File: src/rtl/load_store_unit_pkg.sv
// Shared encodings for the load/store unit: funct3 codes, split FSM states and
// helpers that decode access size and legality.
package lsu_pkg;

   localparam logic [2:0] LSU_B  = 3'b000;
   localparam logic [2:0] LSU_H  = 3'b001;
   localparam logic [2:0] LSU_W  = 3'b010;
   localparam logic [2:0] LSU_BU = 3'b100;
   localparam logic [2:0] LSU_HU = 3'b101;

   typedef enum logic {
      LSU_IDLE  = 1'b0,
      LSU_SPLIT = 1'b1
   } lsu_state_t;

   // Byte mask of an access before it is shifted to its lane offset.
   function automatic logic [3:0] size_mask(input logic [1:0] size);
      case (size)
         2'b00:   size_mask = 4'b0001;
         2'b01:   size_mask = 4'b0011;
         2'b10:   size_mask = 4'b1111;
         default: size_mask = 4'b0000;
      endcase
   endfunction

   // Unsigned variants exist only for loads.
   function automatic logic funct3_legal(input logic [2:0] funct3, input logic is_store);
      case (funct3)
         LSU_B, LSU_H, LSU_W: funct3_legal = 1'b1;
         LSU_BU, LSU_HU:      funct3_legal = !is_store;
         default:             funct3_legal = 1'b0;
      endcase
   endfunction

endpackage

File: src/rtl/load_store_unit_if.sv
// Memory-stage bundle: pipeline request/response plus the data memory port.
// master is the load/store unit's view, slave is the pipeline and memory side.
interface load_store_unit_if;
   logic        valid;
   logic        is_store;
   logic [2:0]  funct3;
   logic [31:0] addr;
   logic [31:0] store_data;
   logic        stall;
   logic        load_valid;
   logic [31:0] load_data;
   logic        misaligned;
   logic        illegal;
   logic        mem_write_en;
   logic [31:0] mem_addr;
   logic [31:0] mem_write_data;
   logic [3:0]  mem_byte_en;
   logic [31:0] mem_read_data;

   modport master (
      input  valid, is_store, funct3, addr, store_data, mem_read_data,
      output stall, load_valid, load_data, misaligned, illegal,
             mem_write_en, mem_addr, mem_write_data, mem_byte_en
   );

   modport slave (
      output valid, is_store, funct3, addr, store_data, mem_read_data,
      input  stall, load_valid, load_data, misaligned, illegal,
             mem_write_en, mem_addr, mem_write_data, mem_byte_en
   );
endinterface

File: src/rtl/load_store_unit_load_extend.sv
// Extracts a load result from a 64-bit read window at a byte offset and applies
// sign or zero extension; serves both aligned and split loads.
module lsu_load_extend
   import lsu_pkg::*;
(
   input  logic [63:0] window,
   input  logic [1:0]  off,
   input  logic [2:0]  funct3,
   output logic [31:0] data
);

   logic [31:0] lane;

   always_comb begin
      lane = 32'(window >> {off, 3'b000});
      case (funct3)
         LSU_B:   data = {{24{lane[7]}}, lane[7:0]};
         LSU_H:   data = {{16{lane[15]}}, lane[15:0]};
         LSU_W:   data = lane;
         LSU_BU:  data = {24'd0, lane[7:0]};
         LSU_HU:  data = {16'd0, lane[15:0]};
         default: data = '0;
      endcase
   end

endmodule

File: src/rtl/load_store_unit.sv
// Memory-stage initiator: word-aligned requests with byte enables, misaligned
// accesses split across two consecutive words with a one-cycle stall.
//
//   state     | meaning
//   LSU_IDLE  | single access, or first word of a misaligned access
//   LSU_SPLIT | second word of a misaligned access
module load_store_unit
   import lsu_pkg::*;
#(
   parameter bit SUPPORT_MISALIGNED = 1'b1
) (
   input  logic                    clk,
   input  logic                    rst_n,
   load_store_unit_if.master       bus
);

   lsu_state_t  state, state_nxt;
   logic [31:0] lo_buf;
   logic        capture_lo;

   logic [1:0]  off;
   logic [7:0]  full;
   logic        legal;
   logic        misal;
   logic [31:0] word_addr;
   logic [4:0]  lo_shift;
   logic [5:0]  hi_shift;
   logic [63:0] ld_window;
   logic [31:0] ext_data;
   logic        ld_valid;

   assign off       = bus.addr[1:0];
   assign full      = 8'({4'b0000, size_mask(bus.funct3[1:0])} << off);
   assign legal     = funct3_legal(bus.funct3, bus.is_store);
   assign misal     = |full[7:4];
   assign word_addr = {bus.addr[31:2], 2'b00};
   assign lo_shift  = {off, 3'b000};
   assign hi_shift  = 6'd32 - {1'b0, off, 3'b000};

   always_ff @(posedge clk or negedge rst_n) begin
      if (!rst_n) begin
         state  <= LSU_IDLE;
         lo_buf <= '0;
      end else begin
         state <= state_nxt;
         if (capture_lo) begin
            lo_buf <= bus.mem_read_data;
         end
      end
   end

   // Outputs are forced low while reset is held, even mid-split.
   always_comb begin
      state_nxt          = state;
      capture_lo         = 1'b0;
      ld_valid           = 1'b0;
      ld_window          = '0;
      bus.stall          = 1'b0;
      bus.misaligned     = 1'b0;
      bus.illegal        = 1'b0;
      bus.mem_write_en   = 1'b0;
      bus.mem_addr       = '0;
      bus.mem_write_data = '0;
      bus.mem_byte_en    = '0;
      if (rst_n) begin
         case (state)
            LSU_IDLE: begin
               if (bus.valid) begin
                  if (!legal) begin
                     bus.illegal = 1'b1;
                  end else if (misal && !SUPPORT_MISALIGNED) begin
                     bus.misaligned = 1'b1;
                  end else begin
                     bus.mem_addr       = word_addr;
                     bus.mem_byte_en    = full[3:0];
                     bus.mem_write_data = bus.store_data << lo_shift;
                     bus.mem_write_en   = bus.is_store;
                     if (!misal) begin
                        ld_valid  = !bus.is_store;
                        ld_window = {32'd0, bus.mem_read_data};
                     end else begin
                        bus.stall  = 1'b1;
                        capture_lo = !bus.is_store;
                        state_nxt  = LSU_SPLIT;
                     end
                  end
               end
            end
            LSU_SPLIT: begin
               state_nxt = LSU_IDLE;
               // Dropping valid here aborts the second half.
               if (bus.valid && legal) begin
                  bus.mem_addr       = word_addr + 32'd4;
                  bus.mem_byte_en    = full[7:4];
                  bus.mem_write_data = bus.store_data >> hi_shift;
                  bus.mem_write_en   = bus.is_store;
                  ld_valid           = !bus.is_store;
                  ld_window          = {bus.mem_read_data, lo_buf};
               end
            end
            default: state_nxt = LSU_IDLE;
         endcase
      end
   end

   lsu_load_extend u_load_extend (
      .window (ld_window),
      .off    (off),
      .funct3 (bus.funct3),
      .data   (ext_data)
   );

   assign bus.load_valid = ld_valid;
   assign bus.load_data  = ld_valid ? ext_data : 32'd0;

endmodule
File: src/flat_wrapper.sv
// flat-port wrapper written by rule: the top's interface ports become plain ports
module load_store_unit_flat import lsu_pkg::*;
#(
   parameter bit SUPPORT_MISALIGNED = 1'b1
)
  (clk, rst_n, bus_valid, bus_is_store, bus_funct3, bus_addr, bus_store_data, bus_mem_read_data, bus_stall, bus_load_valid, bus_load_data, bus_misaligned, bus_illegal, bus_mem_write_en, bus_mem_addr, bus_mem_write_data, bus_mem_byte_en);
  load_store_unit_if bus_i ();
  input  logic clk;
  input  logic rst_n;
  input wire logic [$bits(bus_i.valid)-1:0] bus_valid;
  input wire logic [$bits(bus_i.is_store)-1:0] bus_is_store;
  input wire logic [$bits(bus_i.funct3)-1:0] bus_funct3;
  input wire logic [$bits(bus_i.addr)-1:0] bus_addr;
  input wire logic [$bits(bus_i.store_data)-1:0] bus_store_data;
  input wire logic [$bits(bus_i.mem_read_data)-1:0] bus_mem_read_data;
  output wire logic [$bits(bus_i.stall)-1:0] bus_stall;
  output wire logic [$bits(bus_i.load_valid)-1:0] bus_load_valid;
  output wire logic [$bits(bus_i.load_data)-1:0] bus_load_data;
  output wire logic [$bits(bus_i.misaligned)-1:0] bus_misaligned;
  output wire logic [$bits(bus_i.illegal)-1:0] bus_illegal;
  output wire logic [$bits(bus_i.mem_write_en)-1:0] bus_mem_write_en;
  output wire logic [$bits(bus_i.mem_addr)-1:0] bus_mem_addr;
  output wire logic [$bits(bus_i.mem_write_data)-1:0] bus_mem_write_data;
  output wire logic [$bits(bus_i.mem_byte_en)-1:0] bus_mem_byte_en;
  assign bus_i.valid = bus_valid;
  assign bus_i.is_store = bus_is_store;
  assign bus_i.funct3 = bus_funct3;
  assign bus_i.addr = bus_addr;
  assign bus_i.store_data = bus_store_data;
  assign bus_i.mem_read_data = bus_mem_read_data;
  assign bus_stall = bus_i.stall;
  assign bus_load_valid = bus_i.load_valid;
  assign bus_load_data = bus_i.load_data;
  assign bus_misaligned = bus_i.misaligned;
  assign bus_illegal = bus_i.illegal;
  assign bus_mem_write_en = bus_i.mem_write_en;
  assign bus_mem_addr = bus_i.mem_addr;
  assign bus_mem_write_data = bus_i.mem_write_data;
  assign bus_mem_byte_en = bus_i.mem_byte_en;
  load_store_unit #(.SUPPORT_MISALIGNED(SUPPORT_MISALIGNED)) u_core (.clk(clk), .rst_n(rst_n), .bus(bus_i));
endmodule
File: config.mk
export PLATFORM = ihp-sg13g2
export DESIGN_NAME = load_store_unit_flat
export DESIGN_NICKNAME = d
export VERILOG_FILES = /design/src/rtl/load_store_unit_pkg.sv /design/src/rtl/load_store_unit_if.sv /design/src/rtl/load_store_unit_load_extend.sv /design/src/rtl/load_store_unit.sv /design/src/flat_wrapper.sv
export SDC_FILE = /design/constraint.sdc
export NUM_CORES = 1
export LEC_CHECK = 0
export ABC_AREA = 1
export BUFFER_PORTS_ARGS = -buffer_cell sg13g2_buf_2
export CORE_UTILIZATION = 45
export CTS_CLUSTER_DIAMETER = 150
export DETAILED_ROUTE_END_ITERATION = 12
export PLACE_DENSITY = 0.83
export SLEW_MARGIN = 0
export SYNTH_ARGS = -nofsm -noshare
export SYNTH_HDL_FRONTEND = slang
export SYNTH_SLANG_ARGS = --single-unit
export TNS_END_PERCENT = 30
File: constraint.sdc
create_clock -name clk -period 5.25 [get_ports clk]
set_input_delay 1.05 -clock clk [delete_from_list [all_inputs] [get_ports clk]]
set_output_delay 1.05 -clock clk [all_outputs]
set_load 0.01 [all_outputs]
==> flow_metrics.tcl, run 1 <==
set metrics [dict create \
    rrSetupSlack_ns 3.55 \
    cap_violations 0 \
    seq_power_share_pct 55.5 \
    drc 0 \
    layout.nets 1235 \
    grt_pass1_wl_mm 41.96 \
    antenna_cells 0 \
    worst_setup_path_start_kind "primary input" \
    die-area_um2 30230 \
    fin_util_pct 56.98 \
    cp-end-kind "output pin" \
    hold_class "flip-flop to flip-flop" \
    ys.flop_type "dfrbpq_1" \
    syn_to_final_growth_pct 23.52 \
    grt_use_total_pct 11.86 \
    io_pins 208 \
    powerDensity_nw_per_um2 70.34 \
    finalMaxSlewViolations 0 \
    wirelength_mm 27.22 \
    drt_iter0_drc 522 \
    synth_top_area_share_pct 18.63 \
    die_h_um 173.9 \
    portBuffers 204 \
    tapCellCount 0 \
    slew_headroom_pct 86.95 \
    p_comb_share_pct 27.2 \
    cts.sinks 33 \
    seq_area_frac_synth_pct 18.63 \
    post_cts_resized 0 \
    cts_max_level 3 \
    gr-total-overflow 0 \
    ant_nets 0 \
    drive_gt1_share_pct 20.76 \
    grt_pass1_vias 6394 \
    cp.required_ns 4.20 \
    power_leakage_nw 542.7 \
    synth.ff_latch_count 33 \
    clkPwrFrac_pct 17.3 \
    synth.avg_cell_area_um2 9.621 \
    cts_tree "built" \
    insertion_delay_ns 0.23 \
    antenna_found_initial 0 \
    drt-wirelength-per-cell_um 23.94 \
    routabilityCongestion 0.6130 \
    netSwitchingFraction_pct 27.33 \
    fillerInstances 1173 \
    hpwl_mm 23.34 \
    yosys.area.top_type "dfrbpq_1" \
    hold_buffers 0 \
    cts_setup_buffers 0 \
    initial_utilization_pct 46.13 \
    outcome "finished, final reports clean" \
    ys_types 33 \
    p_sw_w 0.0002061 \
    p_int_w 0.0005474 \
    cts_buffers 9 \
    drt_first_pass_iters 5 \
    core-area_um2 18810 \
    critical_path_class "primary input to output pin" \
    synthCells 902 \
    synth_area_um2 8678 \
    fanout_violations 0 \
    rsz0062_at_grt "no" \
    grt_max_degree 9 \
    cts_buffer_depth 2 \
    hold_ws_ns 0.2928 \
    ir_worst_vdd_mv 1.518 \
    fin_tns_setup_ns 0 \
    period_needed_ns 3.899 \
    num_rows 36 \
    post-route-period-util_pct 74.27 \
    synth.area.top_cells "dfrbpq_1 19%, nand2_1 14%, nor2_1 13%" \
    skew_ns 0.002756 \
    via_per_inst 5.900 \
    cp.arrival_ns 2.85 \
    ys_warn_count 1 \
    vias 6708 \
    cp_max_fo 8 \
    finalHoldViolCount 0 \
    die-width_um 173.9 \
    fmax_mhz 256.5 \
    finalSetupViolCount 0 \
    clk_pin_slew_ns 0.04 \
    tightest_slew_ns 0.3272 \
    clockRootBuffer "buf_4" \
]
==> cell usage in the layout, fill, tap and decap left out, types with 4 or more instances in the layout <==
cell type and instances:
buf_4 9, o21ai_1 93, nand3_1 36, nor3_1 35
nand2_2 7, nand2_1 162, a21oi_1 70, dfrbpq_1 33
and2_1 4, nor2b_1 20, buf_1 75, a22oi_1 45
buf_2 204, nor3_2 4, a221oi_1 10, nor2_1 157
nor2_2 5, inv_1 135, nand2b_1 11
==> worst paths after layout <==
kind | from | endpoint | depth (start not counted)
hold reg to reg | u_core.lo_buf[9]$_DFFE_PN0P_ | u_core.lo_buf[9]$_DFFE_PN0P_ | 2
setup reg to reg | u_core.state$_DFFE_PN0P_ | u_core.lo_buf[12]$_DFFE_PN0P_ | 9
setup / recovery | bus_addr[1] | bus_load_data[22] | 18
min in group asynchronous | rst_n | u_core.state$_DFFE_PN0P_ | 2
max in group asynchronous | rst_n | u_core.lo_buf[19]$_DFFE_PN0P_ | 5
hold / removal | u_core.lo_buf[9]$_DFFE_PN0P_ | u_core.lo_buf[9]$_DFFE_PN0P_ | 2
==> cell families after synthesis <==
kind of cell	share of synthesized area [%]
flops	18.63
buf+inv	14.51
simple gates	41.40
mux	0.4182
other cells	0.08365
compound gates	24.78
xor+xnor	0.1673
==> per-stage QoR <==
step	setup slack, ns	instance area (µm²)	instances	total power (W)
finish	1.351	10720	1137	0.0007540
global placement	1.447	10550	1121	0.0006184
floorplan	1.924	8693	904	0.0005393
CTS	1.391	10720	1137	0.0007525
global route	1.152	10720	1137	0.0007919
detailed placement	1.397	10550	1121	0.0006233
==> per-layer routing <==
| metal | routed length (µm) | part of all wire, % | track usage, % |
|---|---|---|---|
| Metal5 | 145 | 0.53 | 0 |
| Metal4 | 1959 | 7.2 | 0.7143 |
| Metal3 | 12800 | 47 | 19.50 |
| Metal2 | 12320 | 45 | 28.23 |
==> worst max-delay path, cell delays in order <==
cell and delay [ns]:
buf_2 0.07, buf_1 0.16, nor2_2 0.11, nor2_1 0.09, nand2_2 0.09, nand2_2 0.09, inv_1 0.12, buf_1 0.16
a22oi_1 0.14, nor2b_1 0.06, nor2_1 0.10, nand2_1 0.08, nand2_1 0.06, nand2_2 0.09, buf_1 0.14, nor2_1 0.11
nor2_1 0.05, buf_2 0.09
==> power groups by stage <==
stage / registers, W / clock network, W / logic, W
floorplan: 0.000416 / 0 / 0.000123
global placement: 0.000422 / 0 / 0.000196
detailed placement: 0.000422 / 0 / 0.000201
CTS: 0.000419 / 0.000132 / 0.000202
global route: 0.000422 / 0.000143 / 0.000227
finish: 0.000419 / 0.000130 / 0.000205
==> final cells by class <==
type                            instances  area (µm²)  area share [%]
Clock buffer                            9       130.6           1.219
Clock inverter                          7       38.10          0.3554
Inverter                              131       722.1           6.737
Multi-Input combinational cell        675        5795           54.06
Sequential cell                        33        1617           15.08
Tie cell                                3       21.77          0.2031
Timing Repair Buffer                  279        2395           22.34
==> synth_stat cells, types with 7 or more instances <==
cell type	n
a21oi_1	70
a221oi_1	10
a22oi_1	45
buf_1	46
buf_2	11
dfrbpq_1	33
inv_1	128
nand2_1	162
nand2_2	7
nand2b_1	11
nand3_1	36
nor2_1	157
nor2b_1	20
nor3_1	35
o21ai_1	93
==> flip-flops by register name, indices dropped and copies added (netlist names) <==
register	flops
u_core.state	1
u_core.lo_buf	32
Power figures use the tool's default switching activity.
==> inputs of run 2 (changes only) <==
==> constraint.sdc (replaced) <==
create_clock -name clk -period 4 [get_ports clk]
set_input_delay 0.8 -clock clk [delete_from_list [all_inputs] [get_ports clk]]
set_output_delay 0.8 -clock clk [all_outputs]
set_load 0.01 [all_outputs]
==> run 2 against run 1 <==
  * Global-route usage is essentially flat
  * Sequential power grew 31%
  * Via count is essentially flat
  * First-iteration DRC count grew 3.4%
  * Sequential cell count is the same
  * Count of clock-buffer cells in the layout is the same
  * Largest cell class unchanged
  * Largest power group unchanged
  * Highest routed layer unchanged
==> flow_metrics.tcl, run 2 (synthesis results as in run 1) <==
set metrics [dict create \
    grt_pass1_vias 6417 \
    grt_use_total_pct 11.83 \
    cp.arrival_ns 2.67 \
    ir_worst_vdd_mv 2.836 \
    via_per_inst 5.874 \
    die-area_um2 30230 \
    die_h_um 173.9 \
    hold_ws_ns 0.2919 \
    slew_headroom_pct 88.77 \
    critical_path_class "primary input to output pin" \
    skew_ns 0.01011 \
    cp_max_fo 8 \
    finalMaxSlewViolations 0 \
    fin_tns_setup_ns 0 \
    post-route-period-util_pct 86.74 \
    drive_gt1_share_pct 20.65 \
    tightest_slew_ns 0.2816 \
    cts.sinks 33 \
    cp.required_ns 3.20 \
    r2r-start "u_core.state$_DFFE_PN0P_" \
    grt_max_degree 9 \
    num_rows 36 \
    largest_register_ffs 32 \
    powerDensity_nw_per_um2 92.90 \
    hpwl_mm 23.65 \
    grt_pass1_wl_mm 42.06 \
    clockRootBuffer "buf_4" \
    cts_max_level 3 \
    ant_nets 0 \
    min_from "u_core.lo_buf[30]$_DFFE_PN0P_" \
    rsz0062_at_grt "no" \
    io_pins 208 \
    final_common_cell "buf_2" \
    top_regs "u_core.lo_buf (32), u_core.state (1)" \
    dp_slack_ns 0.5752 \
    drt_first_pass_iters 5 \
    worst_setup_path_start_kind "primary input" \
    post_cts_resized 0 \
    die-width_um 173.9 \
    fanout_violations 0 \
    antenna_found_initial 0 \
    hold_class "flip-flop to flip-flop" \
    power_leakage_nw 530.3 \
    period_needed_ns 3.470 \
    core-area_um2 18810 \
    outcome "finished, final reports clean" \
    worst_slack_ns 0.5304 \
    drt_iter0_drc 540 \
    crit_start "bus_funct3[1]" \
    finalHoldViolCount 0 \
    antenna_cells 0 \
    clk_pin_slew_ns 0.04 \
    fmax_mhz 288.2 \
    drc 0 \
    cts_setup_buffers 0 \
    cap_violations 0 \
    rrSetupSlack_ns 2.30 \
    gr-total-overflow 0 \
    portBuffers 204 \
    cp-end-kind "output pin" \
    drt-wirelength-per-cell_um 24.14 \
    wirelength_mm 27.59 \
    initial_utilization_pct 46.13 \
    top_register "u_core.lo_buf" \
    cts_buffer_depth 2 \
    insertion_delay_ns 0.23 \
    cts_tree "built" \
    most-common-layout-cells "204 x buf_2, 162 x nand2_1, 157 x nor2_1" \
    tapCellCount 0 \
    vias 6714 \
    hold_buffers 0 \
    cts_buffers 9 \
    syn_to_final_growth_pct 24.02 \
    routabilityCongestion 0.6223 \
    finalSetupViolCount 0 \
    layout.nets 1241 \
]
-- run 2: cell count changes in the layout (fill, tap and decap cells not counted), sizes merged --
cell  previous run  this run
buf            288       294
-- run 2: worst paths after layout --
kind                                            endpoint  cells after the start
setup reg to reg            u_core.lo_buf[5]$_DFFE_PN0P_                      9
hold reg to reg            u_core.lo_buf[30]$_DFFE_PN0P_                      2
min in group asynchronous       u_core.state$_DFFE_PN0P_                      1
max in group asynchronous  u_core.lo_buf[10]$_DFFE_PN0P_                      5
hold / removal             u_core.lo_buf[30]$_DFFE_PN0P_                      2
setup / recovery                       bus_load_data[19]                     18
-- run 2: area by class of cell --
type,count,area [µm²]
clock buffers,9,130.6
clock inverters,7,38.10
fillers,1211,8049
inverters,131,722.1
multi-input cells,675,5795
flip-flops and latches,33,1617
tie cells,3,21.77
repair buffers,285,2439
-- run 2: power by group --
group          internal (W)  switching (W)
Clock             0.0000877      0.0000886
Combinational      0.000104       0.000169
Sequential         0.000527      0.0000231
-- run 2: worst max-delay path, stage by stage --
cell and delay, ns:
buf_2 0.08, nand2_1 0.05, nand2b_1 0.07, o21ai_1 0.06
nand2_1 0.20, nor2_1 0.22, buf_1 0.21, a22oi_1 0.13
nor2b_1 0.07, nor2_1 0.07, nand2_1 0.05, nand2_1 0.08
nand2_2 0.08, buf_1 0.14, buf_1 0.16, nor2b_1 0.05
nor2_1 0.05, buf_2 0.09
-- run 2: layer usage --
metal / wire length [µm] / vias to the layer above / global-route usage, %
Metal1: - / 3412 / -
Metal2: 12490 / 2931 / 27.63
Metal3: 12850 / 348 / 19.49
Metal4: 2094 / 23 / 1.205
Metal5: 156 / - / 0
-- run 2: stage by stage --
stage                     total power, W  instances  area (µm²)  utilization [%]
after floorplan                0.0007078        904        8693                -
after global placement         0.0008156       1127       10590            56.32
after detailed placement       0.0008218       1127       10590            56.32
after CTS                      0.0009977       1143       10760            57.21
after global routing            0.001051       1143       10760            57.21
final                          0.0009999       1143       10760            57.21
==> inputs of run 3 (changes only) <==
==> constraint.sdc (replaced) <==
create_clock -name clk -period 3.95 [get_ports clk]
set_input_delay 0.79 -clock clk [delete_from_list [all_inputs] [get_ports clk]]
set_output_delay 0.79 -clock clk [all_outputs]
set_load 0.01 [all_outputs]
==> run 3 against run 2 <==
  * Sequential share of layout area stayed put
  * Sequential power is 1% higher
  * Worst setup slack worse by 0.039 ns
  * Wire length is 0.66% higher
  * First-iteration DRC count is 21% higher
  * Clock skew is 0.0063 ns lower
  * Largest power group unchanged
  * Highest routed layer unchanged
==> flow_metrics.tcl, run 3 (synthesis results as in run 1) <==
set metrics [dict create \
    hold_class "flip-flop to flip-flop" \
    drive_gt1_share_pct 20.65 \
    skew_ns 0.003755 \
    cts_buffers 9 \
    post_cts_resized 0 \
    period_needed_ns 3.459 \
    critPathMostFrequentCell "nand2_1" \
    die-width_um 173.9 \
    finalNonFillerCells 1143 \
    vias 6850 \
    finalInstanceArea_um2 10760 \
    grt_use_total_pct 12.06 \
    cts_tree "built" \
    dr_wl_metal3_mm 12.92 \
    metal2Wirelength_mm 12.41 \
    insertion_delay_ns 0.23 \
    fillerInstances 1183 \
    initial_utilization_pct 46.13 \
    routabilityCongestion 0.6237 \
    multiInputGateArea_um2 5795 \
    ir_worst_vdd_mv 2.532 \
    tightest_slew_ns 0.2864 \
    num_rows 36 \
    outcome "finished, final reports clean" \
    antenna_found_initial 0 \
    hold_buffers 0 \
    die-area_um2 30230 \
    dp_cells 1127 \
    cap_violations 0 \
    rsz0062_at_grt "no" \
    die_h_um 173.9 \
    critical_path_class "primary input to output pin" \
    hpwl_mm 23.60 \
    cp.arrival_ns 2.67 \
    cp_max_fo 8 \
    tapCellCount 0 \
    crit_slowest_cell "nor2_1" \
    fmax_mhz 289.1 \
    fin_tns_setup_ns 0 \
    hold_ws_ns 0.2962 \
    cts_buffer_depth 2 \
    drt_first_pass_iters 6 \
    hold_end "u_core.lo_buf[28]$_DFFE_PN0P_" \
    r2r_end "u_core.lo_buf[5]$_DFFE_PN0P_" \
    syn_to_final_growth_pct 24.02 \
    drt-wirelength-per-cell_um 24.30 \
    worst_slack_ns 0.4915 \
    layout.nets 1241 \
    finalSetupViolCount 0 \
    grt_pass1_vias 6490 \
    min_from "u_core.lo_buf[28]$_DFFE_PN0P_" \
    portBuffers 204 \
    rrSetupSlack_ns 2.28 \
    worstPathCellList "buf_2, nand2_1, nand2b_1, o21ai_1, nand2_1, nor2_1, buf_1, a22oi_1, nor2b_1, nor2_1, nand2_1, nand2_1, nand2_2, buf_1, buf_1, nor2b_1, nor2_1, buf_2" \
    cts_max_level 3 \
    cts.sinks 33 \
    seq_area_um2 1617 \
    slowest_delay_ns 0.24 \
    via_per_inst 5.993 \
    drc 0 \
    cts_setup_buffers 0 \
    finalHoldViolCount 0 \
    top_register "u_core.lo_buf" \
    cp-end-kind "output pin" \
    io_pins 208 \
    final_common_cell "buf_2" \
    r2r-start "u_core.state$_DFFE_PN0P_" \
    grt_max_degree 9 \
    finalMaxSlewViolations 0 \
    reg2reg_depth 9 \
    core-area_um2 18810 \
    dpl_cell_area_um2 10590 \
    powerDensity_nw_per_um2 93.74 \
    drt_iter0_drc 654 \
    hold_path_depth 2 \
    dr.max_layer_used "Metal5" \
    clk_pin_slew_ns 0.04 \
    slew_headroom_pct 88.58 \
    power_leakage_nw 536.2 \
    ant_nets 0 \
    fanout_violations 0 \
    largest_register_ffs 32 \
    worst_setup_path_start_kind "primary input" \
    gr-total-overflow 0 \
    wl_metal4_mm 2.306 \
    dp_slack_ns 0.5640 \
    cp.required_ns 3.16 \
    most-common-layout-cells "204 x buf_2, 162 x nand2_1, 157 x nor2_1" \
    post-route-period-util_pct 87.56 \
    grt_pass1_wl_mm 42.83 \
    clockRootBuffer "buf_4" \
    antenna_cells 0 \
    top_regs "u_core.lo_buf (32), u_core.state (1)" \
    wirelength_mm 27.77 \
]
[run 3: cell counts in the layout (fill, tap and decap cells not counted)]
No cell type changed its count.
[run 3: final cells by class]
cell class,count,share of cell area (%)
timing repair buffer,285,22.66
clock inverter,7,0.3540
tie,3,0.2023
multi-input combinational,675,53.84
inverter,131,6.709
clock buffer,9,1.214
sequential,33,15.02
[run 3: where the power goes]
group / internal, W / switching (W) / total [W]
Clock: 0.0000886 / 0.0000854 / 0.000174
Combinational: 0.000105 / 0.000172 / 0.000277
Sequential: 0.000534 / 0.0000231 / 0.000557
[run 3: metrics by stage]
stage | power, W | util [%]
final | 0.001009 | 57.21
after global routing | 0.001057 | 57.21
after CTS | 0.001004 | 57.21
after detailed placement | 0.0008321 | 56.32
after global placement | 0.0008260 | 56.32
after floorplan | 0.0007168 | -
[run 3: how the worst max path moves through the flow]
stage / start / cells past startpoint / to / slack (ns)
global placement: bus_funct3[1] / 18 / bus_load_data[19] / 0.62
global route: bus_funct3[1] / 18 / bus_load_data[30] / 0.31
finish: bus_funct3[1] / 18 / bus_load_data[30] / 0.49
floorplan: bus_funct3[1] / 19 / bus_load_data[25] / 1.14
CTS: bus_funct3[1] / 18 / bus_load_data[30] / 0.56
detailed placement: bus_funct3[1] / 18 / bus_load_data[30] / 0.56
[run 3: per-layer routing]
layer   vias to the layer above  track usage, %
Metal1                     3398               -
Metal2                     3037           28.57
Metal3                      387           19.76
Metal4                       28          0.9673
Metal5                        -               0
[run 3: worst max-delay path, delay by kind of cell]
| kind | cells | cell delay, ns |
|---|---|---|
| compound gates | 2 | 0.18 |
| buf+inv | 5 | 0.65 |
| simple gates | 11 | 1.02 |
